==> src/rtl/data_mem_lsu_if.sv <==
// data_mem_lsu_if: pipeline-side request/response channels of the load/store unit.
//   master: pipeline drives req_* and resp_ready, observes req_ready and resp_*.
//   slave : LSU observes req_* and resp_ready, drives req_ready and resp_*.
interface data_mem_lsu_if #(
    parameter int DATA_WIDTH = 8,
    parameter int EA_WIDTH   = 8
);
    logic                  req_valid;
    logic                  req_ready;
    logic                  req_is_store;
    logic [EA_WIDTH-1:0]   req_base;
    logic [EA_WIDTH-1:0]   req_offset;
    logic [DATA_WIDTH-1:0] req_store_data;
    logic                  resp_valid;
    logic                  resp_ready;
    logic [DATA_WIDTH-1:0] resp_data;
    logic                  resp_err;

    modport master (
        output req_valid, req_is_store, req_base, req_offset, req_store_data, resp_ready,
        input  req_ready, resp_valid, resp_data, resp_err
    );

    modport slave (
        input  req_valid, req_is_store, req_base, req_offset, req_store_data, resp_ready,
        output req_ready, resp_valid, resp_data, resp_err
    );
endinterface

==> src/rtl/data_mem_lsu.sv <==
// data_mem_lsu: non-pipelined load/store unit in front of a 64x8 registered-read RAM.
//   clk, rst_n          : clock and asynchronous active-low reset
//   lsu (slave)         : request channel (base + signed offset) and valid/ready response
//   mem_address_o       : RAM address
//   mem_write_data_o    : RAM write data
//   mem_write_enable_o  : RAM write enable, one cycle per store
//   mem_read_data_i     : RAM read data, one cycle after the address
//   err_count_o         : saturating count of out-of-range responses
module data_mem_lsu #(
    parameter int DATA_WIDTH = 8,
    parameter int ADDR_WIDTH = 6,
    parameter int EA_WIDTH   = 8
) (
    input  logic                  clk,
    input  logic                  rst_n,
    data_mem_lsu_if.slave         lsu,
    output logic [ADDR_WIDTH-1:0] mem_address_o,
    output logic [DATA_WIDTH-1:0] mem_write_data_o,
    output logic                  mem_write_enable_o,
    input  logic [DATA_WIDTH-1:0] mem_read_data_i,
    output logic [7:0]            err_count_o
);
    typedef enum logic [2:0] {IDLE, STORE, LD_WAIT, LD_CAPT, RESP} state_t;

    state_t                state_q, state_d;
    logic                  resp_valid_q, resp_valid_d;
    logic [DATA_WIDTH-1:0] resp_data_q, resp_data_d;
    logic                  resp_err_q, resp_err_d;
    logic [ADDR_WIDTH-1:0] mem_addr_q, mem_addr_d;
    logic [DATA_WIDTH-1:0] mem_wdata_q, mem_wdata_d;
    logic                  mem_we_q, mem_we_d;
    logic [7:0]            err_cnt_q, err_cnt_d;
    logic [EA_WIDTH-1:0]   ea;
    logic                  oor;

    // Effective address wraps modulo 2^EA_WIDTH; any bit above the RAM index is out of range.
    assign ea  = lsu.req_base + lsu.req_offset;
    assign oor = |ea[EA_WIDTH-1:ADDR_WIDTH];

    assign lsu.req_ready     = (state_q == IDLE);
    assign lsu.resp_valid    = resp_valid_q;
    assign lsu.resp_data     = resp_data_q;
    assign lsu.resp_err      = resp_err_q;
    assign mem_address_o     = mem_addr_q;
    assign mem_write_data_o  = mem_wdata_q;
    assign mem_write_enable_o = mem_we_q;
    assign err_count_o       = err_cnt_q;

    always_comb begin
        state_d      = state_q;
        resp_valid_d = resp_valid_q;
        resp_data_d  = resp_data_q;
        resp_err_d   = resp_err_q;
        mem_addr_d   = mem_addr_q;
        mem_wdata_d  = mem_wdata_q;
        mem_we_d     = mem_we_q;
        err_cnt_d    = err_cnt_q;
        case (state_q)
            IDLE: if (lsu.req_valid) begin
                if (oor) begin
                    resp_err_d   = 1'b1;
                    resp_data_d  = '0;
                    resp_valid_d = 1'b1;
                    err_cnt_d    = &err_cnt_q ? err_cnt_q : err_cnt_q + 8'd1;
                    state_d      = RESP;
                end else begin
                    mem_addr_d = ea[ADDR_WIDTH-1:0];
                    mem_we_d   = lsu.req_is_store;
                    if (lsu.req_is_store)
                        mem_wdata_d = lsu.req_store_data;
                    state_d = lsu.req_is_store ? STORE : LD_WAIT;
                end
            end
            STORE: begin
                mem_we_d     = 1'b0;
                resp_data_d  = '0;
                resp_err_d   = 1'b0;
                resp_valid_d = 1'b1;
                state_d      = RESP;
            end
            LD_WAIT: state_d = LD_CAPT;
            LD_CAPT: begin
                resp_data_d  = mem_read_data_i;
                resp_err_d   = 1'b0;
                resp_valid_d = 1'b1;
                state_d      = RESP;
            end
            RESP: if (lsu.resp_ready) begin
                resp_valid_d = 1'b0;
                state_d      = IDLE;
            end
            default: state_d = IDLE;
        endcase
    end

    always_ff @(posedge clk or negedge rst_n) begin
        if (!rst_n) begin
            state_q      <= IDLE;
            resp_valid_q <= 1'b0;
            resp_data_q  <= '0;
            resp_err_q   <= 1'b0;
            mem_addr_q   <= '0;
            mem_wdata_q  <= '0;
            mem_we_q     <= 1'b0;
            err_cnt_q    <= '0;
        end else begin
            state_q      <= state_d;
            resp_valid_q <= resp_valid_d;
            resp_data_q  <= resp_data_d;
            resp_err_q   <= resp_err_d;
            mem_addr_q   <= mem_addr_d;
            mem_wdata_q  <= mem_wdata_d;
            mem_we_q     <= mem_we_d;
            err_cnt_q    <= err_cnt_d;
        end
    end
endmodule

==> src/flat_wrapper.sv <==
// flat-port wrapper written by rule: the top's interface ports become plain ports
module data_mem_lsu_flat 
#(
    parameter int DATA_WIDTH = 8,
    parameter int ADDR_WIDTH = 6,
    parameter int EA_WIDTH   = 8
)
  (clk, rst_n, mem_address_o, mem_write_data_o, mem_write_enable_o, mem_read_data_i, err_count_o, lsu_req_valid, lsu_req_is_store, lsu_req_base, lsu_req_offset, lsu_req_store_data, lsu_resp_ready, lsu_req_ready, lsu_resp_valid, lsu_resp_data, lsu_resp_err);
  data_mem_lsu_if #(.DATA_WIDTH(DATA_WIDTH), .EA_WIDTH(EA_WIDTH)) lsu_i ();
  input  logic clk;
  input  logic rst_n;
  output logic [ADDR_WIDTH-1:0] mem_address_o;
  output logic [DATA_WIDTH-1:0] mem_write_data_o;
  output logic mem_write_enable_o;
  input  logic [DATA_WIDTH-1:0] mem_read_data_i;
  output logic [7:0] err_count_o;
  input wire logic [$bits(lsu_i.req_valid)-1:0] lsu_req_valid;
  input wire logic [$bits(lsu_i.req_is_store)-1:0] lsu_req_is_store;
  input wire logic [$bits(lsu_i.req_base)-1:0] lsu_req_base;
  input wire logic [$bits(lsu_i.req_offset)-1:0] lsu_req_offset;
  input wire logic [$bits(lsu_i.req_store_data)-1:0] lsu_req_store_data;
  input wire logic [$bits(lsu_i.resp_ready)-1:0] lsu_resp_ready;
  output wire logic [$bits(lsu_i.req_ready)-1:0] lsu_req_ready;
  output wire logic [$bits(lsu_i.resp_valid)-1:0] lsu_resp_valid;
  output wire logic [$bits(lsu_i.resp_data)-1:0] lsu_resp_data;
  output wire logic [$bits(lsu_i.resp_err)-1:0] lsu_resp_err;
  assign lsu_i.req_valid = lsu_req_valid;
  assign lsu_i.req_is_store = lsu_req_is_store;
  assign lsu_i.req_base = lsu_req_base;
  assign lsu_i.req_offset = lsu_req_offset;
  assign lsu_i.req_store_data = lsu_req_store_data;
  assign lsu_i.resp_ready = lsu_resp_ready;
  assign lsu_req_ready = lsu_i.req_ready;
  assign lsu_resp_valid = lsu_i.resp_valid;
  assign lsu_resp_data = lsu_i.resp_data;
  assign lsu_resp_err = lsu_i.resp_err;
  data_mem_lsu #(.DATA_WIDTH(DATA_WIDTH), .ADDR_WIDTH(ADDR_WIDTH), .EA_WIDTH(EA_WIDTH)) u_core (.clk(clk), .rst_n(rst_n), .lsu(lsu_i), .mem_address_o(mem_address_o), .mem_write_data_o(mem_write_data_o), .mem_write_enable_o(mem_write_enable_o), .mem_read_data_i(mem_read_data_i), .err_count_o(err_count_o));
endmodule
==> config.mk <==
export PLATFORM = asap7
export DESIGN_NAME = data_mem_lsu_flat
export DESIGN_NICKNAME = d
export VERILOG_FILES = /design/src/rtl/data_mem_lsu_if.sv /design/src/rtl/data_mem_lsu.sv /design/src/flat_wrapper.sv
export SDC_FILE = /design/constraint.sdc
export NUM_CORES = 1
export LEC_CHECK = 0
export BUFFER_PORTS_ARGS = -buffer_cell BUFx4_ASAP7_75t_R
export CAP_MARGIN = 25
export CORE_MARGIN = 1
export CORE_UTILIZATION = 48
export CORNER = BC
export CTS_CLUSTER_SIZE = 24
export DETAILED_ROUTE_END_ITERATION = 8
export PLACE_DENSITY_LB_ADDON = 0.15
export SYNTH_ARGS = -nofsm -noshare
export SYNTH_HDL_FRONTEND = slang
export SYNTH_SLANG_ARGS = --single-unit
==> constraint.sdc <==
# times in ps, capacitances in fF
create_clock -name clk -period 200 [get_ports clk]
set_clock_uncertainty 5 [all_clocks]
set_input_delay 10 -clock clk [delete_from_list [all_inputs] [get_ports clk]]
set_output_delay 10 -clock clk [all_outputs]
set_load 0.5 [all_outputs]
==> qor.yml, run 1 <==
p_leak_nw: 27.9
hold_ws_ps: 1.98
power_frac_comb_pct: 49.0
finalCritPeriodShare_pct: 98.5
via_count: 2373
drtPass1Iterations: 4
final_cell_mix: "BUFx4 (70), INVx1 (40), BUFx2 (38), DFFASRHQNx1 (36), TIEHIx1 (36)"
overflow: 0
slowest_delay_ps: 26
clk_path_buf_depth: 2
ys_seq_elements: 36
clockPowerShare_pct: 15.5
die_area_um2: 98.5
synth_top_cell_area_share_pct: 45.2
critPathTopFamily: "compound AO/OA/AOI/OAI gates"
status: "finished, final reports clean"
area_growth_pct: 51.1
wl_um: 595
via_per_inst: 5.61
antenna_cells: 0
synth_area_leaders: "DFFASRHQNx1 (45%), INVx1 (5.8%), OA21x2 (5.4%)"
grt_max_degree: 37
clockRootBuffer: "BUFx2"
synthesis.area_um2: 30.2
regToRegSetupSlack_ps: 4
syn_area_per_cell_um2: 0.149
cp_cell_sequence: "BUFx4, AND2x4, FAx1, INVx1, AO21x1, AO221x2, NAND3x1, AO22x2, BUFx6f, AND4x2, XNOR2x2"
reg2reg_depth: 5
post-route-util_pct: 73.8
slew_headroom_pct: 57.8
m3_length_um: 299
cts_buffers: 5
nets: 402
crit_type: "input pin to flip-flop"
reg2reg_from: "u_core.err_count_o[3]"
power_density_nw_per_um2: 22300
clkSinkCount: 36
hp-class: "input pin to async pin"
worstMarginPinSlew_ps: 135
period_minus_slack_ps: 197
rows: 29
required_ps: 219
port-buffer-count: 70
max-vdd-ir-drop_uv: 4770
crit_fanout: 9
fill_cells: 315
yosysSeqAreaShare_pct: 45.2
place.gp.congestion: 0.530
wl_m4_um: 65
crit_cells: 11
cp_data_arrival_time_ps: 216
syn_inst: 203
place_area_um2: 42.4
drt_iter0_drc: 76
p_int_w: 0.000701
drv_cap: 0
fmax_ghz: 5.07
endpoint_kind: "flip-flop"
switching_share_pct: 31.1
ant_nets: 0
m2_length_um: 197
clk_latency_ps: 38
layout_commonest_cell: "BUFx4"
htreeDepth: 2
final_layout_size_suffix_gt1_share_pct: 52.1
clkTransAtPathRegs_ps: 25
pin_count: 71
p_sw_w: 0.000316
ys_warn_count: 1
critPathLaunchType: "input pin"
core_area_um2: 61.7
worstReg2RegEnd: "u_core.err_count_o[4]"
pwr-share-seq_pct: 35.5
die_y_um: 9.93
grt_pass1_wl_um: 1010
initial_core_util_pct: 48.9
grt_pass1_vias: 2368
stdcell_area_um2: 45.6
wire_per_inst_um: 1.41
rsz0062_at_grt: "no"
synth_cell_type_count: 39
cp_num_buf_inv: 3
remaining_drc_errors: 0
finalMaxSlewViolations: 0
dp.final_hpwl_um: 461
yosys.area.top_type: "DFFASRHQNx1"
hold_viol: 0
critPathCapture: "u_core.err_count_o[4]"
crit_path_start: "lsu_req_offset[0]"
cpMaxStageDelayCell: "AO221x2"
die_w_um: 9.93
grt_usage_pct: 7.90
finalSetupViolations: 0
cts_tree: "built"
power groups by stage:
| stage | registers (W) | clock network, W | logic, W |
|---|---|---|---|
| after floorplan | 0.000372 | 0 | 0.000284 |
| after global placement | 0.000369 | 0 | 0.000484 |
| after detailed placement | 0.000370 | 0 | 0.000486 |
| after CTS | 0.000362 | 0.000160 | 0.000502 |
| after global routing | 0.000365 | 0.000167 | 0.000523 |
| final | 0.000362 | 0.000157 | 0.000499 |
registers in the layout (all words and copies together) (netlist names):
| signal | count |
|---|---|
| u_core.lsu.resp_err | 1 |
| u_core.state_q | 3 |
| u_core.err_count_o | 8 |
| u_core.mem_address_o | 6 |
| u_core.mem_write_enable_o | 1 |
| u_core.mem_write_data_o | 8 |
| u_core.lsu.resp_data | 8 |
| u_core.lsu.resp_valid | 1 |
how the worst min path moves through the flow:
| stage | start | to | slack (ps) | cells past startpoint |
|---|---|---|---|---|
| 6_report | rst_n | u_core.lsu.resp_data[2] | 2 | 3 |
| 3_5_place_dp | rst_n | u_core.lsu.resp_data[2] | 18 | 1 |
| 3_3_place_gp | rst_n | u_core.lsu.resp_data[2] | 18 | 1 |
| 2_1_floorplan | rst_n | u_core.err_count_o[0] | -12 | 0 |
| 5_1_grt | lsu_req_offset[2] | u_core.mem_address_o[2] | 0.3 | 4 |
| 4_1_cts | lsu_req_store_data[6] | u_core.mem_write_data_o[6] | 0.8 | 3 |
per-stage QoR:
| stage | setup WS (ps) | power [W] | TNS [ps] | std cells |
|---|---|---|---|---|
| 6_report | 2.92 | 0.00102 | 0 | 423 |
| 5_1_grt | 0.716 | 0.00105 | 0 | 423 |
| 4_1_cts | 0.0763 | 0.00102 | 0 | 422 |
| 3_5_place_dp | -37.5 | 0.000856 | -1108 | 382 |
| 3_3_place_gp | -35.2 | 0.000853 | -1052 | 382 |
| 2_1_floorplan | -9.46 | 0.000656 | -189 | 238 |
area by class of cell:
class	instances	area (um^2)	share of cell area, %
Clock buffer	7	0.612	1.34
Clock inverter	1	0.0875	0.192
Inverter	40	1.75	3.84
Multi-Input combinational cell	120	14.5	31.9
Sequential cell	36	13.6	29.9
Tap cell	58	1.69	3.71
Tie cell	36	1.57	3.45
Timing Repair Buffer	125	11.7	25.7
logic make-up after synthesis:
| logic type | share of synthesized area, % |
|---|---|
| simple gates | 17.7 |
| compound gates | 16.9 |
| buf+inv | 8.26 |
| flops | 45.2 |
| xor+xnor | 9.71 |
| fa+ha+maj | 1.98 |
| other cells | 0.145 |
synth_stat cells (all sizes together):
cell	instances
XOR2	6
NAND2	7
OR4	1
MAJ	3
OAI21	3
AOI21	2
AO221	2
BUF	6
DFFASRHQN	36
NAND3	4
OR2	5
XNOR2	12
AO22	2
AO21	10
OA31	1
OR3	16
TIEHI	1
AND2	3
INV	40
AND4	4
OAI22	1
FA	1
OA21	16
AO32	9
NOR2	4
AND5	2
AND3	6
metal layers:
metal / share of wire [%] / global-route usage [%] / vias to the layer above
M1: - / - / 959
M2: 33 / 15.2 / 1229
M5: 5.5 / 2.72 / 0
M4: 11 / 3.56 / 43
M6: 0 / 0 / 0
M7: 0 / 0 / -
M3: 50 / 17.0 / 142
tightest hold or removal path, cell delays in order:
cell and delay (ps):
BUFx2 10, BUFx4 16, BUFx2 41
timing repair:
item,in CTS,in global routing
resized for setup,0,2
gates cloned,0,0
setup buffers,1,0
hold endpoints to repair,55,1
endpoints found under the setup margin,7,15
hold buffers,31,1
No activity file was read; power rests on OpenSTA's default activity.
==> inputs of run 2 (changes only) <==
Settings changed: ABC_CLOCK_PERIOD_IN_PS set to 200, CELL_PAD_IN_SITES_DETAIL_PLACEMENT set to 1, CELL_PAD_IN_SITES_GLOBAL_PLACEMENT set to 1, CORE_UTILIZATION 48 to 37.
==> run 2 against run 1 <==
  * Non-clock buffer count rose by 2
  * Flip-flop and latch count did not move
  * Utilization shrank 16 points
  * Final cell count rose by 2.4%
  * Routed wire length is 12% higher
  * Largest power group unchanged
  * Count of clock-buffer cells in the layout decreased by 1
  * Clock power increased by 9.6%
  * Total power grew 1.7%
  * Die area grew 23%
  * First-iteration DRC count decreased by 72%
  * Sequential power about the same
  * Highest routed layer unchanged
  * Via count rose by 1.2%
==> qor.yml, run 2 (synthesized netlist as in run 1, its figures left out) <==
seq_area_um2: 13.6  # unchanged
cpMaxStageDelayCell: "AO221x2"
rsz0062_at_grt: "yes"
remaining_drc_errors: 0  # unchanged
layout_commonest_cell: "BUFx4"
power_frac_comb_pct: 48.4  # -0.6 points
finalCritPeriodShare_pct: 97.9  # -0.66 points
p_int_w: 0.000711  # +1.3%
cts_buffers: 5  # unchanged
hp-class: "input pin to flip-flop"
cts_tree: "built"
crit_fanout: 9  # unchanged
antenna_cells: 0  # unchanged
crit_path_start: "lsu_req_offset[0]"
p_leak_nw: 28.0  # +0.44%
stdcell_area_um2: 46.0  # +0.83%
clk_latency_ps: 39  # about the same
slew_headroom_pct: 63.2  # +5.4 points
required_ps: 221  # +2 ps
core_area_um2: 79.9  # +29%
fmax_ghz: 5.11  # +0.68%
cp_num_buf_inv: 3  # unchanged
final_layout_size_suffix_gt1_share_pct: 52.3  # +0.26 points
switching_share_pct: 31.4  # +0.29 points
grt_max_degree: 37  # unchanged
wire_per_inst_um: 1.54  # +9.5%
multiInputGateArea_um2: 14.5  # unchanged
cp_cell_sequence: "BUFx4, AND2x4, FAx1, INVx1, AO21x1, AO221x2, AO21x1, AO22x2, BUFx6f, NAND3x2, AO32x1"
critPathLaunchType: "input pin"
slowest_delay_ps: 27  # about the same
reg2reg_depth: 5  # unchanged
die_w_um: 11.0  # +11%
die_area_um2: 122  # +23%
clkTransAtPathRegs_ps: 26  # about the same
port-buffer-count: 70  # unchanged
drt_iter0_drc: 21  # -72%
finalSetupViolations: 0  # unchanged
clockPowerShare_pct: 16.6  # +1.1 points
ant_nets: 0  # unchanged
pin_count: 71  # unchanged
grt_usage_pct: 7.14  # -0.76 points
worstMarginPinSlew_ps: 118  # -17.2 ps
critPathTopFamily: "compound AO/OA/AOI/OAI gates"
final_cell_mix: "BUFx4 (70), INVx1 (40), BUFx2 (37), DFFASRHQNx1 (36), TIEHIx1 (36)"
grt_pass1_wl_um: 1140  # +12%
area_growth_pct: 52.3
max-vdd-ir-drop_uv: 5420  # +14%
htreeDepth: 2  # unchanged
die_y_um: 11.0  # +11%
grt_pass1_vias: 2569  # +8.5%
p_sw_w: 0.000325  # +2.7%
crit_type: "input pin to flip-flop"
endpoint_kind: "flip-flop"
dp.cells: 390  # +2.1%
regToRegSetupSlack_ps: 7  # +3 ps
overflow: 0  # unchanged
clk_path_buf_depth: 2  # unchanged
crit_cells: 11  # unchanged
status: "finished, final reports clean"
wl_um: 667  # +12%
via_per_inst: 5.55  # -1.1%
hold_viol: 0  # unchanged
cp_common_cell: "AO21x1"
fill_cells: 609  # +93%
initial_core_util_pct: 37.8  # -11 points
dp.final_hpwl_um: 505  # +9.4%
rows: 33  # +14%
clkSinkCount: 36  # unchanged
period_minus_slack_ps: 196  # -1.33 ps
nets: 404  # +0.50%
drtPass1Iterations: 2  # -2
cp_data_arrival_time_ps: 217  # about the same
finalMaxSlewViolations: 0  # unchanged
critPathCapture: "u_core.lsu.resp_data[5]"
power_density_nw_per_um2: 22500  # +0.89%
worstReg2RegEnd: "u_core.err_count_o[1]"
via_count: 2402  # +1.2%
clockRootBuffer: "BUFx2"
place.gp.congestion: 0.520  # -1.9%
drv_cap: 0  # unchanged
final_cells: 433  # +2.4%
reg2reg_from: "u_core.err_count_o[2]"
place_area_um2: 42.5  # +0.28%
pwr-share-seq_pct: 35.0  # -0.5 points
run 2: changes by cell type in the layout (fill, tap and decap cells not counted), sizes merged:
cell	before	now
BUF	132	133
INV	41	42
run 2: how the worst min path moves through the flow:
stage | from | to | slack [ps] | cells after the start
global route | lsu_req_offset[2] | u_core.mem_address_o[2] | 1 | 4
CTS | lsu_req_offset[2] | u_core.mem_address_o[2] | 0.8 | 4
global placement | rst_n | u_core.lsu.resp_data[7] | 18 | 1
finish | lsu_req_offset[2] | u_core.mem_address_o[2] | 2 | 4
detailed placement | rst_n | u_core.lsu.resp_data[7] | 18 | 1
floorplan | rst_n | u_core.err_count_o[0] | -12 | 0
run 2: worst min-delay path: stages:
cell,delay [ps]
BUFx4,16
BUFx3,12
XNOR2x2,16
AOI21x1,6
run 2: what timing repair did:
item                                    4_1_cts  5_1_grt
hold endpoints to repair                     56        0
pin swaps                                     1        6
gates cloned                                  0        0
endpoints found under the setup margin       26       18
setup buffers                                 2        1
hold buffers                                 32        0
resized for setup                             1        0
run 2: layer usage:
layer  track usage, %  vias up  wire length, um
M5               2.90        0               39
M1                  -      961                -
M7                  0        -                0
M3               15.1      122              331
M6                  0        0                0
M2               13.9     1279              233
M4               2.96       40               62
run 2: metrics by stage:
stage	power (W)	util [%]	setup WS, ps	hold WS [ps]	TNS, ps
floorplan	0.000656	-	-9.46	-11.9	-189
global placement	0.000851	53.2	-50.9	18.2	-1521
detailed placement	0.000855	53.2	-54.2	17.7	-1610
CTS	0.00104	57.4	1.38	0.800	0
global route	0.00108	57.5	-0.717	1.03	-1.39
finish	0.00104	57.5	4.25	2.32	0
run 2: power by group through the flow:
stage          Clock [W]  Combinational (W)  Sequential, W
2_1_floorplan          0           0.000284       0.000372
3_3_place_gp           0           0.000481       0.000370
3_5_place_dp           0           0.000484       0.000371
4_1_cts         0.000176           0.000505       0.000363
5_1_grt         0.000182           0.000527       0.000368
6_report        0.000172           0.000501       0.000363
run 2: layout make-up:
cell class	instances	share of cell area, %
clock buffer	6	1.30
clock inverter	2	0.349
inverter	40	3.81
multi-input combinational	120	31.6
sequential	36	29.7
tap	66	4.19
tie	36	3.43
timing repair buffer	127	25.6
==> inputs of run 3 (changes only) <==
Settings changed: MAX_ROUTING_LAYER set to M5, SETUP_SLACK_MARGIN set to 20.0.
==> run 3 against run 2 <==
  * Fmax rose by 2.8%
  * Critical path type unchanged
  * Register-to-register slack improved by 4 ps
  * Critical endpoint is now u_core.state_q[0]
  * Final cell count rose by 1.8%
  * Via count rose by 0.29%
  * Utilization rose by 1.6 points
  * Total power rose by 1.7%
  * Count of clock-buffer cells in the layout rose by 1
==> qor.yml, run 3 (synthesized netlist as in run 1, its figures left out) <==
status: "finished, final reports clean"
grt_pass1_wl_um: 1180  # +3.5%
crit_type: "input pin to flip-flop"
die_y_um: 11.0  # unchanged
grt_pass1_vias: 2530  # -1.5%
period_minus_slack_ps: 191  # -5.24 ps
crit_fanout: 6  # -3
wire_per_inst_um: 1.62  # +5.0%
critPathLaunchType: "input pin"
worstMarginPinSlew_ps: 117  # -0.858 ps
dp.cells: 395  # +1.3%
port-buffer-count: 70  # unchanged
p_leak_nw: 29.4  # +5.2%
rsz0062_at_grt: "yes"
drtPass1Iterations: 4  # +2
pin_count: 71  # unchanged
htreeDepth: 2  # unchanged
use_m3_pct: 16.0  # +0.99 points
final_cell_mix: "BUFx4 (68), INVx1 (40), BUFx2 (39), DFFASRHQNx1 (36), TIEHIx1 (36)"
clkTransAtPathRegs_ps: 25  # about the same
clk_path_buf_depth: 2  # unchanged
finalSetupViolations: 0  # unchanged
hp-class: "input pin to flip-flop"
final_layout_size_suffix_gt1_share_pct: 53.6  # +1.3 points
gr-usage-m2_pct: 15.4  # +1.4 points
cts_tree: "built"
antenna_cells: 0  # unchanged
finalMaxSlewViolations: 0  # unchanged
area_growth_pct: 56.5
drt_iter0_drc: 47  # +120%
max-vdd-ir-drop_uv: 5370  # -0.93%
final_cells: 441  # +1.8%
grt_max_degree: 37  # unchanged
required_ps: 219  # -2 ps
via_count: 2409  # +0.29%
fill_cells: 606  # -0.49%
clockRootBuffer: "BUFx2"
grt_busiest_layer: "M3"
clkSinkCount: 36  # unchanged
grt.m4_usage_pct: 2.43  # -0.53 points
remaining_drc_errors: 0  # unchanged
die_area_um2: 122  # unchanged
nets: 412  # +2.0%
dp.final_hpwl_um: 520  # +3.1%
endpoint_kind: "flip-flop"
hold_viol: 0  # unchanged
finalCritPeriodShare_pct: 95.3  # -2.6 points
overflow: 0  # unchanged
fmax_ghz: 5.25  # +2.8%
slew_headroom_pct: 63.5  # +0.27 points
die_w_um: 11.0  # unchanged
cp_data_arrival_time_ps: 210  # -7 ps
rows: 33  # unchanged
via_per_inst: 5.46  # -1.5%
core_area_um2: 79.9  # unchanged
layout_commonest_cell: "BUFx4"
grt_usage_pct: 9.79  # +2.7 points
ant_nets: 0  # unchanged
initial_core_util_pct: 37.8  # unchanged
cts_buffers: 5  # unchanged
hold_ws_ps: 2.94  # +0.620 ps
place.gp.congestion: 0.545  # +4.7%
wl_um: 713  # +6.9%
power_density_nw_per_um2: 22300  # -1.1%
drv_cap: 0  # unchanged
clk_latency_ps: 39  # about the same
## run 3: changes by cell type in the layout (fill, tap and decap cells not counted)
cell | previous run | this run
BUFx12 | 1 | 0
BUFx2 | 37 | 39
BUFx3 | 23 | 24
BUFx4 | 70 | 68
BUFx6f | 2 | 9
BUFx8 | 0 | 1
INVx3 | 1 | 0
NAND2x1 | 7 | 6
NAND2x2 | 0 | 1
NAND3x2 | 1 | 2
## run 3: worst max-delay path: stages
cell and delay (ps):
BUFx6f 10, AND2x4 13, FAx1 20, INVx1 9, AO21x1 18, AO221x2 27
AO21x1 15, AO22x2 28, BUFx6f 19, BUFx6f 14, OAI21x1 8, AND3x1 18
## run 3: stage by stage
stage	setup TNS (ps)	power [W]	util, %	area, um^2	worst slack, ps
after floorplan	-189	0.000656	-	32.2	-9.46
after detailed placement	-1189	0.000863	53.9	43.1	-37.5
after global placement	-1135	0.000860	53.9	43.1	-36.3
after CTS	0	0.00106	58.8	47.0	11.2
after global routing	0	0.00109	59.1	47.2	5.51
final	0	0.00105	59.1	47.2	9.49
## run 3: cell type report
type                       instances  area [um^2]  share of cell area (%)
multi-input combinational        121         14.9                    31.5
sequential                        36         13.6                    28.9
timing repair buffer             134         12.8                    27.0
tap                               66         1.92                    4.08
inverter                          40         1.75                    3.70
tie                               36         1.57                    3.33
clock buffer                       7        0.612                    1.30
clock inverter                     1       0.0875                   0.185
## run 3: routing by layer
layer	vias up	routed length, um
M1	977	-
M2	1267	262
M3	128	367
M4	37	50
M5	0	33
M6	0	0
M7	-	0
## run 3: worst paths after layout
check	startpoint	endpoint	slack [ps]	depth (start not counted)
min in group asynchronous	rst_n	u_core.lsu.resp_data[5]	11	3
max	lsu_req_base[0]	u_core.state_q[0]	9	12
min reg2reg	u_core.err_count_o[7]	u_core.err_count_o[7]	35	1
max reg2reg	u_core.err_count_o[1]	u_core.err_count_o[6]	10	5
min	lsu_req_offset[2]	u_core.mem_address_o[2]	3	4
max in group asynchronous	rst_n	u_core.state_q[0]	153	3
## run 3: report_power, final
group          switching [W]  total [W]  internal, W  leakage, nW
Combinational       0.000213   0.000531     0.000317         24.7
Sequential         0.0000264   0.000363     0.000336         4.22
Clock              0.0000933   0.000159    0.0000658        0.478
## run 3: timing repair
item	CTS	global route
pin swaps	28	7
hold buffers	30	1
cloned	2	1
setup buffers	3	1
setup endpoints to repair	33	33
endpoints found under the hold margin	56	1
resized for setup	14	0
